===== src/rtl/fir_complex_decim.sv =====
// -----------------------------------------------------------------------------
// fir_complex_decim
//   Complex-coefficient FIR filter with integer decimation for the FM receiver
//   channel stage. Paired I/Q samples are popped from two first-word-fall-through
//   input FIFOs. One filtered I/Q pair is pushed to two output FIFOs for every
//   DECIM accepted input pairs. The taps are evaluated one per clock in a single
//   shared complex multiply-accumulate.
//
//   Optional build macro: FIR_CMPLX_SAT_EN
//     undefined : accumulators are DATA_SIZE bits and wrap modulo 2^DATA_SIZE
//     defined   : accumulators are widened; each output channel is clamped to
//                 the signed DATA_SIZE range when written. An internal sticky
//                 flag (sat_sticky_q) records that a clamp occurred.
//
// Ports
//   clock            in   1          rising-edge clock
//   reset            in   1          asynchronous, active-low
//   xreal_in_empty   in   1          input I FIFO empty
//   xreal_in_rd_en   out  1          pop input I FIFO
//   xreal_in_dout    in   DATA_SIZE  input I head word
//   ximag_in_empty   in   1          input Q FIFO empty
//   ximag_in_rd_en   out  1          pop input Q FIFO
//   ximag_in_dout    in   DATA_SIZE  input Q head word
//   yreal_out_full   in   1          output I FIFO full
//   yreal_out_wr_en  out  1          push output I FIFO
//   yreal_out_din    out  DATA_SIZE  output I word
//   yimag_out_full   in   1          output Q FIFO full
//   yimag_out_wr_en  out  1          push output Q FIFO
//   yimag_out_din    out  DATA_SIZE  output Q word
// -----------------------------------------------------------------------------
module fir_complex_decim #(
    parameter int unsigned DATA_SIZE = 32,
    parameter int unsigned TAPS      = 20,
    parameter int unsigned DECIM     = 1,
    parameter int unsigned BITS      = 10,
    parameter logic [0:TAPS-1][DATA_SIZE-1:0] COEFFS_REAL = '0,
    parameter logic [0:TAPS-1][DATA_SIZE-1:0] COEFFS_IMAG = '0
) (
    input  logic                 clock,
    input  logic                 reset,
    input  logic                 xreal_in_empty,
    output logic                 xreal_in_rd_en,
    input  logic [DATA_SIZE-1:0] xreal_in_dout,
    input  logic                 ximag_in_empty,
    output logic                 ximag_in_rd_en,
    input  logic [DATA_SIZE-1:0] ximag_in_dout,
    input  logic                 yreal_out_full,
    output logic                 yreal_out_wr_en,
    output logic [DATA_SIZE-1:0] yreal_out_din,
    input  logic                 yimag_out_full,
    output logic                 yimag_out_wr_en,
    output logic [DATA_SIZE-1:0] yimag_out_din
);

    localparam int unsigned PROD_W = 2 * DATA_SIZE;
    localparam int unsigned SUM_W  = PROD_W + 1;
    localparam int unsigned DCNT_W = (TAPS > 1) ? $clog2(TAPS) : 1;
    localparam int unsigned PCNT_W = (DECIM > 1) ? $clog2(DECIM) : 1;
`ifdef FIR_CMPLX_SAT_EN
    localparam int unsigned ACC_W  = DATA_SIZE + $clog2(TAPS) + 1;
`else
    localparam int unsigned ACC_W  = DATA_SIZE;
`endif

    typedef enum logic [1:0] {
        S_LOAD,
        S_MAC,
        S_WRITE
    } state_t;

    state_t                    state_q, state_d;
    logic [PCNT_W-1:0]         pcnt_q, pcnt_d;
    logic [DCNT_W-1:0]         dcnt_q, dcnt_d;
    logic signed [ACC_W-1:0]   acc_r_q, acc_r_d;
    logic signed [ACC_W-1:0]   acc_i_q, acc_i_d;

    logic signed [DATA_SIZE-1:0] hist_r_q [TAPS];
    logic signed [DATA_SIZE-1:0] hist_i_q [TAPS];

    logic pop;
    logic push;

    // Current tap operands
    logic signed [DATA_SIZE-1:0] tap_xr, tap_xi, tap_hr, tap_hi;
    logic signed [PROD_W-1:0]    p_rr, p_ii, p_ri, p_ir;
    logic signed [SUM_W-1:0]     sum_r, sum_i;
    logic signed [DATA_SIZE-1:0] dq_r, dq_i;

    // Divide by 2^BITS rounding toward zero: negative values are biased by
    // 2^BITS-1 before the arithmetic shift so they do not round toward -inf.
    function automatic logic signed [DATA_SIZE-1:0] dq(input logic signed [SUM_W-1:0] p);
        logic signed [SUM_W-1:0] bias;
        logic signed [SUM_W-1:0] adj;
        bias = (SUM_W'(1) <<< BITS) - SUM_W'(1);
        adj  = p;
        if (p[SUM_W-1]) begin
            adj = p + bias;
        end
        return DATA_SIZE'(adj >>> BITS);
    endfunction

    assign tap_xr = hist_r_q[dcnt_q];
    assign tap_xi = hist_i_q[dcnt_q];
    assign tap_hr = COEFFS_REAL[dcnt_q];
    assign tap_hi = COEFFS_IMAG[dcnt_q];

    assign p_rr = PROD_W'(tap_xr) * PROD_W'(tap_hr);
    assign p_ii = PROD_W'(tap_xi) * PROD_W'(tap_hi);
    assign p_ri = PROD_W'(tap_xr) * PROD_W'(tap_hi);
    assign p_ir = PROD_W'(tap_xi) * PROD_W'(tap_hr);

    // One extra bit so the product sum/difference cannot overflow before scaling
    assign sum_r = SUM_W'(p_rr) - SUM_W'(p_ii);
    assign sum_i = SUM_W'(p_ri) + SUM_W'(p_ir);

    assign dq_r = dq(sum_r);
    assign dq_i = dq(sum_i);

    // Both FIFOs of a pair are always popped/pushed together; a lone ready side
    // is left untouched. The pop is also held off while reset is asserted.
    assign xreal_in_rd_en  = pop;
    assign ximag_in_rd_en  = pop;
    assign yreal_out_wr_en = push;
    assign yimag_out_wr_en = push;

    always_comb begin
        state_d = state_q;
        pcnt_d  = pcnt_q;
        dcnt_d  = dcnt_q;
        acc_r_d = acc_r_q;
        acc_i_d = acc_i_q;
        pop     = 1'b0;
        push    = 1'b0;
        case (state_q)
            S_LOAD: begin
                pop = reset && !xreal_in_empty && !ximag_in_empty;
                if (pop) begin
                    if (pcnt_q == PCNT_W'(DECIM - 1)) begin
                        pcnt_d  = '0;
                        dcnt_d  = '0;
                        state_d = S_MAC;
                    end else begin
                        pcnt_d = pcnt_q + 1'b1;
                    end
                end
            end
            S_MAC: begin
                acc_r_d = acc_r_q + ACC_W'(dq_r);
                acc_i_d = acc_i_q + ACC_W'(dq_i);
                if (dcnt_q == DCNT_W'(TAPS - 1)) begin
                    dcnt_d  = '0;
                    state_d = S_WRITE;
                end else begin
                    dcnt_d = dcnt_q + 1'b1;
                end
            end
            S_WRITE: begin
                push = !yreal_out_full && !yimag_out_full;
                if (push) begin
                    acc_r_d = '0;
                    acc_i_d = '0;
                    state_d = S_LOAD;
                end
            end
            default: begin
                state_d = S_LOAD;
            end
        endcase
    end

    always_ff @(posedge clock or negedge reset) begin
        if (!reset) begin
            state_q <= S_LOAD;
            pcnt_q  <= '0;
            dcnt_q  <= '0;
            acc_r_q <= '0;
            acc_i_q <= '0;
        end else begin
            state_q <= state_d;
            pcnt_q  <= pcnt_d;
            dcnt_q  <= dcnt_d;
            acc_r_q <= acc_r_d;
            acc_i_q <= acc_i_d;
        end
    end

    // Sample history: slot 0 is the newest pair
    always_ff @(posedge clock or negedge reset) begin
        if (!reset) begin
            for (int unsigned k = 0; k < TAPS; k++) begin
                hist_r_q[k] <= '0;
                hist_i_q[k] <= '0;
            end
        end else if (pop) begin
            hist_r_q[0] <= xreal_in_dout;
            hist_i_q[0] <= ximag_in_dout;
            for (int unsigned k = 1; k < TAPS; k++) begin
                hist_r_q[k] <= hist_r_q[k-1];
                hist_i_q[k] <= hist_i_q[k-1];
            end
        end
    end

`ifdef FIR_CMPLX_SAT_EN
    localparam logic signed [ACC_W-1:0] SAT_MAX = ACC_W'({1'b0, {(DATA_SIZE-1){1'b1}}});
    localparam logic signed [ACC_W-1:0] SAT_MIN = ~SAT_MAX;

    logic clip_r, clip_i;
    logic sat_sticky_q, sat_sticky_d;

    assign clip_r = (acc_r_q > SAT_MAX) || (acc_r_q < SAT_MIN);
    assign clip_i = (acc_i_q > SAT_MAX) || (acc_i_q < SAT_MIN);

    always_comb begin
        yreal_out_din = DATA_SIZE'(acc_r_q);
        yimag_out_din = DATA_SIZE'(acc_i_q);
        if (clip_r) begin
            yreal_out_din = acc_r_q[ACC_W-1] ? DATA_SIZE'(SAT_MIN) : DATA_SIZE'(SAT_MAX);
        end
        if (clip_i) begin
            yimag_out_din = acc_i_q[ACC_W-1] ? DATA_SIZE'(SAT_MIN) : DATA_SIZE'(SAT_MAX);
        end
    end

    assign sat_sticky_d = sat_sticky_q || (push && (clip_r || clip_i));

    always_ff @(posedge clock or negedge reset) begin
        if (!reset) begin
            sat_sticky_q <= 1'b0;
        end else begin
            sat_sticky_q <= sat_sticky_d;
        end
    end
`else
    assign yreal_out_din = acc_r_q;
    assign yimag_out_din = acc_i_q;
`endif

endmodule


===== config.mk =====
export PLATFORM = asap7
export DESIGN_NAME = fir_complex_decim
export DESIGN_NICKNAME = d
export VERILOG_FILES = /design/src/rtl/fir_complex_decim.sv
export SDC_FILE = /design/constraint.sdc
export NUM_CORES = 1
export LEC_CHECK = 0
export ABC_AREA = 1
export BUFFER_PORTS_ARGS = -buffer_cell BUFx3_ASAP7_75t_R
export CAP_MARGIN = 20
export CORE_ASPECT_RATIO = 0.7
export CORE_UTILIZATION = 32
export CORNER = TC
export CTS_CLUSTER_SIZE = 8
export DETAILED_ROUTE_END_ITERATION = 8
export GPL_TIMING_DRIVEN = 1
export PLACE_DENSITY = 0.92
export SYNTH_ARGS = -nofsm -noshare
export SYNTH_HDL_FRONTEND = slang
export SYNTH_SLANG_ARGS = --single-unit

===== constraint.sdc =====
# times in ps, capacitances in fF
create_clock -name clock -period 240 [get_ports clock]
set_input_delay 48 -clock clock [delete_from_list [all_inputs] [get_ports clock]]
set_output_delay 48 -clock clock [all_outputs]
set_load 10 [all_outputs]

==> results of run 1 <==
-- synth_stat cells --
cell / instances / area (um2)
BUFx2: 66 / 4.81
OAI21x1: 11 / 1.28
NAND2x1: 8 / 0.700
DFFASRHQNx1: 7 / 2.65
INVx1: 6 / 0.262
NOR2x1: 6 / 0.525
NOR2x2: 3 / 0.437
XOR2x2: 3 / 0.481
AND2x2: 1 / 0.0875
AND3x1: 1 / 0.0875
AO31x2: 1 / 0.233
AOI21x1: 1 / 0.117
INVx2: 1 / 0.0583
INVx4: 1 / 0.0875
NAND2x2: 1 / 0.146
OR3x1: 1 / 0.0875
TIEHIx1: 1 / 0.0437
TIELOx1: 1 / 0.0437
-- sequential cells by signal (all words and copies together) (netlist names) --
name     flops
dcnt_q       5
state_q      2
-- power groups by stage --
stage	Clock, uW	Sequential (uW)	Combinational (uW)
floorplan	0	73.3	184
detailed placement	0	75.8	177
global route	31.3	74.1	197
finish	29.1	73.0	190
CTS	29.7	73.2	186
global placement	0	74.9	175
-- critical path: stages (launching register included) --
cell and delay, ps:
DFFASRHQNx1 78, INVx4 14, AND3x2 34, BUFx6f 25
-- per-layer routing --
metal  vias up  routed length (um)  share of wire
M1         270                   -              -
M2         335                  59           0.27
M3          86                  89           0.41
M4          52                  32           0.15
M5           0                  38           0.17
M6           0                   0              0
M7           -                   0              0
-- cell type report --
cell class | instances | area (um2)
Clock buffer | 4 | 0.292
Tap cell | 36 | 1.05
Tie cell | 71 | 3.11
Sequential cell | 7 | 2.65
Timing Repair Buffer | 14 | 1.34
Fill cell | 188 | 22.3
Inverter | 8 | 0.408
Multi-Input combinational cell | 37 | 4.26
-- cells by family after synthesis --
kind of cell / share of synthesized area
flops: 0.218
compound gates: 0.134
simple gates: 0.170
buf+inv: 0.430
other cells: 0.00720
xor+xnor: 0.0396
-- timing repair --
action | 4_1_cts | 5_1_grt
gates resized for setup | 0 | 4
gates cloned | 0 | 0
setup endpoints to repair | 4 | 4
setup buffers | 3 | 1
hold buffers | 0 | 0
pin swaps | 1 | 1
-- per-stage QoR --
stage                     hold WS [ps]  setup WS (ps)
after floorplan                   26.8          -9.18
after global placement            60.6           25.5
after detailed placement          60.3           24.9
after CTS                         17.6          0.685
after global routing              17.3          -2.01
final                             18.1           2.99
-- path summary, 6_finish.rpt --
path | from | end | slack, ps | cells after the start
hold / removal | reset | state_q[0] | 18 | 2
max in group asynchronous | reset | dcnt_q[3] | 207 | 2
hold reg to reg | dcnt_q[1] | dcnt_q[1] | 66 | 1
setup / recovery | state_q[1] | yimag_out_wr_en | 3 | 3
setup reg to reg | state_q[1] | dcnt_q[0] | 17 | 6
min in group clock | xreal_in_empty | state_q[1] | 41 | 3
==> results.sh, run 1 <==
export IMPL_outcome="complete, no violations"
export IMPL_cp_end_kind="output pin"
export IMPL_post_route_period_util=0.988
export IMPL_clk_latency_ps=37
export IMPL_finalHoldViolations=0
export IMPL_grt_usage=0.0380
export IMPL_ios=138
export IMPL_finalCriticalPeriod_ps=237
export IMPL_drv_slew=0
export IMPL_grt_pass1_vias=754
export IMPL_grt_busiest_layer="M3"
export IMPL_switching_share=0.575
export IMPL_final_cell_mix="TIELOx1, BUFx3, OAI21x1"
export IMPL_maxCapViolCount=0
export IMPL_synth_seq_cells=7
export IMPL_drt_iter0_drc=5
export IMPL_cts_path_max_buffers=2
export IMPL_grt_ovfl_total=0
export IMPL_die_h_um=7.15
export IMPL_yosysWarnings=1
export IMPL_cp_arrival_ps=189
export IMPL_use_m4=0.0257
export IMPL_core_um2=35.4
export IMPL_fmax_mhz=4220
export IMPL_syn_inst=120
export IMPL_grt_max_degree=9
export IMPL_cts_tree="built"
export IMPL_drive_above_1_share=0.220
export IMPL_p_int_uw=124
export IMPL_p_per_area_mw_per_mm2=22300
export IMPL_stdcell_area_um2=13.1
export IMPL_final_core_util=0.370
export IMPL_htreeDepth=1
export IMPL_pwr_share_seq=0.250
export IMPL_relSlewSlack=0.811
export IMPL_num_nets_final=212
export IMPL_root_buffer="BUFx2"
export IMPL_cts_sinks=7
export IMPL_pwr_share_comb=0.651
export IMPL_rsz0062_at_grt="true"
export IMPL_finalWirelength_um=219
export IMPL_dp_hpwl_um=195
export IMPL_required_ps=192
export IMPL_ir_drop_mv=4.39
export IMPL_critPathKind="reg -> out"
export IMPL_firstDrtPassIters=2
export IMPL_dieArea_um2=67.0
export IMPL_p_sw_uw=168
export IMPL_p_leak_uw=0.00769
export IMPL_finalNonFillerCells=177
export IMPL_antennaDiodeCount=0
export IMPL_yosys_cell_types_count=18
export IMPL_ant_nets=0
export IMPL_num_rows=18
export IMPL_fin_worst_skew_ps=2.00
export IMPL_setup_worst_path_start_class="flip-flop"
export IMPL_grt_pass1_wl_um=320
export IMPL_cts_buffers=3
export IMPL_drc=0
export IMPL_die_width_um=9.36
export IMPL_worst_pin_slew_ps=60.5
export IMPL_viasPerCell=4.20
export IMPL_placed_cell_area_um2=12.3
export IMPL_seq_area_frac_synth=0.218
export IMPL_finalSetupViolations=0
export IMPL_crit_fanout=2
export IMPL_hold_path_class="in -> async"
export IMPL_gr_usage_m2=0.0644
export IMPL_fin_tns_setup_ps=0
export IMPL_gp_congestion=0.475
export IMPL_p_clk_frac=0.100
export IMPL_numPortBuffers=9
export IMPL_place_inst=169
export IMPL_syn_area_per_cell_um2=0.101
export IMPL_p_total_uw=292
export IMPL_dr_total_vias=743
export IMPL_clk_pin_slew_worst_paths_ps=15
export IMPL_final_common_cell="TIELOx1"
export IMPL_start_util=0.343
export IMPL_syn2layout_area_growth_pct=7.92
export IMPL_syn_area_um2=12.1
export IMPL_grt_use_m3=0.0651
export IMPL_routedWlPerCell_um=1.24
(Power assumes the default switching activity.)
==> run 2, diff against run 1 <==
CTS_BUF_LIST = BUFx16f_ASAP7_75t_R   (was not set)
MAX_ROUTING_LAYER = M5   (was not set)
==> run 2 against run 1 <==
Net effect:
- sequential power about the same
- clock power rose to 3.7 times the previous value
- final area up 5.0%
- via count up 0.40%
- largest power group unchanged
- routed wire length down 1.8%
- worst hold slack better by 6.1 ps
- sequential cell count unchanged
- highest routed layer unchanged
- count of clock-buffer cells in the layout down 1
- critical path type unchanged
- sequential share of layout area down 0.97 points
==> results.sh, run 2 (synthesis gave the netlist of run 1 again) <==
export IMPL_firstDrtPassIters=2
export IMPL_fin_ws_ps=4.59
export IMPL_largest_reg_flops=5
export IMPL_cts_sinks=7
export IMPL_postCtsHoldBufs=0
export IMPL_ant_nets=0
export IMPL_numPortBuffers=9
export IMPL_grt_pass1_wl_um=316
export IMPL_drt_iter0_drc=13
export IMPL_syn2layout_area_growth_pct=13.3
export IMPL_grt_usage=0.0495
export IMPL_multi_input_area_um2=4.26
export IMPL_top_register="dcnt_q"
export IMPL_cp_arrival_ps=187
export IMPL_worst_pin_slew_ps=60.6
export IMPL_crit_fanout=4
export IMPL_die_width_um=9.36
export IMPL_pwr_share_comb=0.513
export IMPL_drive_above_1_share=0.213
export IMPL_dr_total_vias=746
export IMPL_cts_buffers=3
export IMPL_place_ws_ps=24.9
export IMPL_register_area_um2=2.65
export IMPL_p_per_area_mw_per_mm2=26800
export IMPL_p_sw_uw=175
export IMPL_gp_congestion=0.530
export IMPL_start_util=0.343
export IMPL_clk_pin_slew_worst_paths_ps=7
export IMPL_grt_pass1_vias=750
export IMPL_relSlewSlack=0.811
export IMPL_placed_cell_area_um2=12.3
export IMPL_final_core_util=0.388
export IMPL_num_rows=18
export IMPL_ir_drop_mv=5.17
export IMPL_switching_share=0.475
export IMPL_core_um2=35.4
export IMPL_ios=138
export IMPL_viasPerCell=4.21
export IMPL_grt_ovfl_total=0
export IMPL_required_ps=192
export IMPL_maxCapViolCount=0
export IMPL_die_h_um=7.15
export IMPL_largestRegisters="dcnt_q (5), state_q (2)"
export IMPL_finalHoldViolations=0
export IMPL_final_common_cell="TIELOx1"
export IMPL_reg2reg_slack_ps=29
export IMPL_num_nets_final=212
export IMPL_p_int_uw=194
export IMPL_setup_worst_path_start_class="flip-flop"
export IMPL_cts_path_max_buffers=2
export IMPL_htreeDepth=1
export IMPL_nFillCells=179
export IMPL_critPathKind="reg -> out"
export IMPL_finalWirelength_um=215
export IMPL_p_leak_uw=0.00871
export IMPL_finalSetupViolations=0
export IMPL_fmax_mhz=4250
export IMPL_dp_hpwl_um=195
export IMPL_post_route_period_util=0.981
export IMPL_fin_worst_skew_ps=1.05
export IMPL_final_cell_mix="TIELOx1, BUFx3, OAI21x1"
export IMPL_dieArea_um2=67.0
export IMPL_p_clk_frac=0.289
export IMPL_stdcell_area_um2=13.8
export IMPL_root_buffer="BUFx16f"
export IMPL_antennaDiodeCount=0
export IMPL_hold_path_class="in -> async"
export IMPL_drc=0
export IMPL_outcome="complete, no violations"
export IMPL_pwr_share_seq=0.199
export IMPL_rsz0062_at_grt="true"
export IMPL_routedWlPerCell_um=1.21
export IMPL_drv_slew=0
export IMPL_grt_max_degree=9
export IMPL_cts_tree="built"
export IMPL_cp_end_kind="output pin"
export IMPL_finalCriticalPeriod_ps=235
export IMPL_clk_latency_ps=34
## run 2: cell count changes in the layout (fill, tap and decap cells not counted)
| cell | change |
|---|---|
| BUFx4f | +2 |
| BUFx2 | -4 |
| BUFx16f | +3 |
| INVx1 | +1 |
| BUFx6f | -2 |
## run 2: repair_timing
action | 4_1_cts | 5_1_grt
setup buffers | 2 | 2
gates resized for setup | 0 | 2
endpoints found under the setup margin | 4 | 2
pin swaps | 0 | 1
## run 2: power groups by stage
stage	Sequential (uW)	Clock (uW)	Combinational (uW)
after floorplan	73.3	0	184
after global placement	74.9	0	175
after global routing	74.5	110	196
after detailed placement	75.8	0	177
after CTS	73.5	107	183
final	73.3	107	189
## run 2: critical path: stages (launching register included)
cell	delay [ps]
DFFASRHQNx1	74
NAND2x2	30
NOR2x2	18
BUFx4f	29
## run 2: area by class of cell
| cell class | count | share of cell area |
|---|---|---|
| Clock buffer | 3 | 0.0699 |
| Clock inverter | 1 | 0.00318 |
| Inverter | 8 | 0.0297 |
| Multi-Input combinational cell | 37 | 0.309 |
| Sequential cell | 7 | 0.193 |
| Tap cell | 36 | 0.0763 |
| Tie cell | 71 | 0.226 |
| Timing Repair Buffer | 14 | 0.0932 |
## run 2: routing by layer
layer / wire [um] / share of wire / vias up / GRT usage
M1: - / - / 270 / -
M2: 65 / 0.30 / 342 / 0.0715
M3: 88 / 0.41 / 85 / 0.0622
M4: 24 / 0.11 / 49 / 0.0202
M5: 37 / 0.17 / 0 / 0.0373
M6: 0 / 0 / 0 / -
M7: 0 / 0 / - / -
## run 2: path summary, 6_finish.rpt
| check | end | cells after the start | start |
|---|---|---|---|
| setup / recovery | xreal_in_rd_en | 3 | state_q[1] |
| setup reg to reg | dcnt_q[1] | 6 | state_q[1] |
| min in group clock | state_q[1] | 3 | xreal_in_empty |
| hold reg to reg | dcnt_q[1] | 1 | dcnt_q[1] |
| max in group asynchronous | dcnt_q[3] | 2 | reset |
| hold / removal | state_q[0] | 2 | reset |
## run 2: through the flow
step                      std cells  hold WS [ps]  setup TNS (ps)  total power (uW)
after floorplan                 189          26.8           -9.18               257
after global placement          169          60.6               0               250
after detailed placement        169          60.3               0               253
after CTS                       175          23.9               0               364
after global routing            177          24.1           -4.15               381
final                           177          24.2               0               369
==> run 3, diff against run 2 <==
CTS_BUF_LIST = not set   (was BUFx16f_ASAP7_75t_R)
==> run 3 against run 2 <==
Net effect:
- largest cell class unchanged
- setup slack worse by 1.3 ps
- routed wire length up 1.9%
- die area unchanged
- cell count unchanged
- non-clock buffer count unchanged
- clock skew up 0.92 ps
- critical path type unchanged
- global-route usage about the same
==> results.sh, run 3 (synthesis gave the netlist of run 1 again) <==
export IMPL_hold_path_class="in -> async"
export IMPL_crit_start="state_q[1]"
export IMPL_grt_ovfl_total=0
export IMPL_worst_pin_slew_ps=60.5
export IMPL_dieArea_um2=67.0
export IMPL_r2r_cells=6
export IMPL_critPathMaxStageDelay_ps=78
export IMPL_p_clk_frac=0.099
export IMPL_cts_sinks=7
export IMPL_drv_slew=0
export IMPL_switching_share=0.575
export IMPL_placed_cell_area_um2=12.3
export IMPL_maxCapViolCount=0
export IMPL_largestRegisters="dcnt_q (5), state_q (2)"
export IMPL_finalSetupViolations=0
export IMPL_relSlewSlack=0.811
export IMPL_ant_nets=0
export IMPL_grt_max_degree=9
export IMPL_numPortBuffers=9
export IMPL_crit_cells=3
export IMPL_htreeDepth=1
export IMPL_largest_reg_flops=5
export IMPL_stdcell_area_um2=13.1
export IMPL_p_int_uw=124
export IMPL_dr_total_vias=742
export IMPL_drc=0
export IMPL_endpoint="yimag_out_wr_en"
export IMPL_num_rows=18
export IMPL_pwr_share_comb=0.651
export IMPL_p_sw_uw=168
export IMPL_cp_arrival_ps=189
export IMPL_dp_hpwl_um=195
export IMPL_p_per_area_mw_per_mm2=22300
export IMPL_fmax_mhz=4220
export IMPL_finalNonFillerCells=177
export IMPL_viasPerCell=4.19
export IMPL_num_nets_final=212
export IMPL_p_total_uw=292
export IMPL_outcome="complete, no violations"
export IMPL_finalWirelength_um=219
export IMPL_cp_end_kind="output pin"
export IMPL_cts_path_max_buffers=2
export IMPL_place_inst=169
export IMPL_post_route_period_util=0.986
export IMPL_crit_fanout=2
export IMPL_top_register="dcnt_q"
export IMPL_cpLargestDelayFamily="flip-flops"
export IMPL_core_um2=35.4
export IMPL_syn2layout_area_growth_pct=7.92
export IMPL_firstDrtPassIters=2
export IMPL_reg2reg_slack_ps=18
export IMPL_cts_buffers=3
export IMPL_final_common_cell="TIELOx1"
export IMPL_pwr_share_seq=0.250
export IMPL_cts_tree="built"
export IMPL_grt_pass1_vias=750
export IMPL_gp_congestion=0.530
export IMPL_critPathKind="reg -> out"
export IMPL_clk_latency_ps=37
export IMPL_ir_drop_mv=4.38
export IMPL_setup_worst_path_start_class="flip-flop"
export IMPL_p_leak_uw=0.00769
export IMPL_routedWlPerCell_um=1.24
export IMPL_clk_pin_slew_worst_paths_ps=15
export IMPL_rsz0062_at_grt="true"
export IMPL_grt_usage=0.0496
export IMPL_die_h_um=7.15
export IMPL_ios=138
export IMPL_required_ps=192
export IMPL_grt_pass1_wl_um=320
export IMPL_root_buffer="BUFx2"
export IMPL_final_cell_mix="TIELOx1, BUFx3, OAI21x1"
export IMPL_start_util=0.343
export IMPL_r2r_end="dcnt_q[0]"
export IMPL_drt_iter0_drc=5
export IMPL_final_core_util=0.370
export IMPL_fin_worst_skew_ps=1.98
export IMPL_path_cells="INVx4 -> AND3x2 -> BUFx6f"
export IMPL_finalHoldViolations=0
export IMPL_reg2reg_from="state_q[1]"
export IMPL_die_width_um=9.36
export IMPL_crit_slowest_cell="DFFASRHQNx1"
export IMPL_drive_above_1_share=0.220
export IMPL_critPathBufInv=2
export IMPL_finalCriticalPeriod_ps=237
export IMPL_antennaDiodeCount=0
## run 3: routing by layer
| layer | vias to the layer above | GRT usage | wire length [um] |
|---|---|---|---|
| M1 | 270 | - | - |
| M2 | 339 | 0.0704 | 66 |
| M3 | 82 | 0.0661 | 90 |
| M4 | 51 | 0.0190 | 24 |
| M5 | 0 | 0.0353 | 36 |
| M6 | 0 | - | 0 |
| M7 | - | - | 0 |
## run 3: power by group through the flow
stage               Sequential [uW]  Combinational, uW  Clock (uW)
floorplan                      73.3                184           0
global placement               74.9                175           0
detailed placement             75.8                177           0
CTS                            73.2                186        29.7
global route                   74.1                197        31.3
finish                         72.9                190        29.0
## run 3: layout make-up
cell class,count,area (um2)
flip-flops and latches,7,2.65
tie cells,71,3.11
inverters,8,0.408
clock buffers,4,0.292
multi-input cells,37,4.26
well taps,36,1.05
repair buffers,14,1.34
fillers,188,22.3
## run 3: per-stage QoR
stage	hold slack, ps	TNS, ps	worst slack, ps
floorplan	26.8	-9.18	-9.18
global placement	60.6	0	25.5
global route	17.3	-5.60	-2.01
detailed placement	60.3	0	24.9
finish	18.3	0	3.31
CTS	17.6	0	0.634
## run 3: how the worst min path moves through the flow
stage | start | end | slack [ps] | cells past startpoint
floorplan | reset | dcnt_q[0] | 27 | 0
global placement | reset | dcnt_q[3] | 61 | 2
detailed placement | reset | dcnt_q[1] | 60 | 2
CTS | reset | dcnt_q[2] | 18 | 2
global route | reset | state_q[0] | 17 | 2
finish | reset | state_q[0] | 18 | 2
## run 3: timing repair
action / in CTS / in global routing
pin swaps: 1 / 1
hold buffers: 0 / 0
endpoints found under the setup margin: 4 / 4
setup buffers: 3 / 1
gates cloned: 0 / 0
resized for setup: 0 / 4
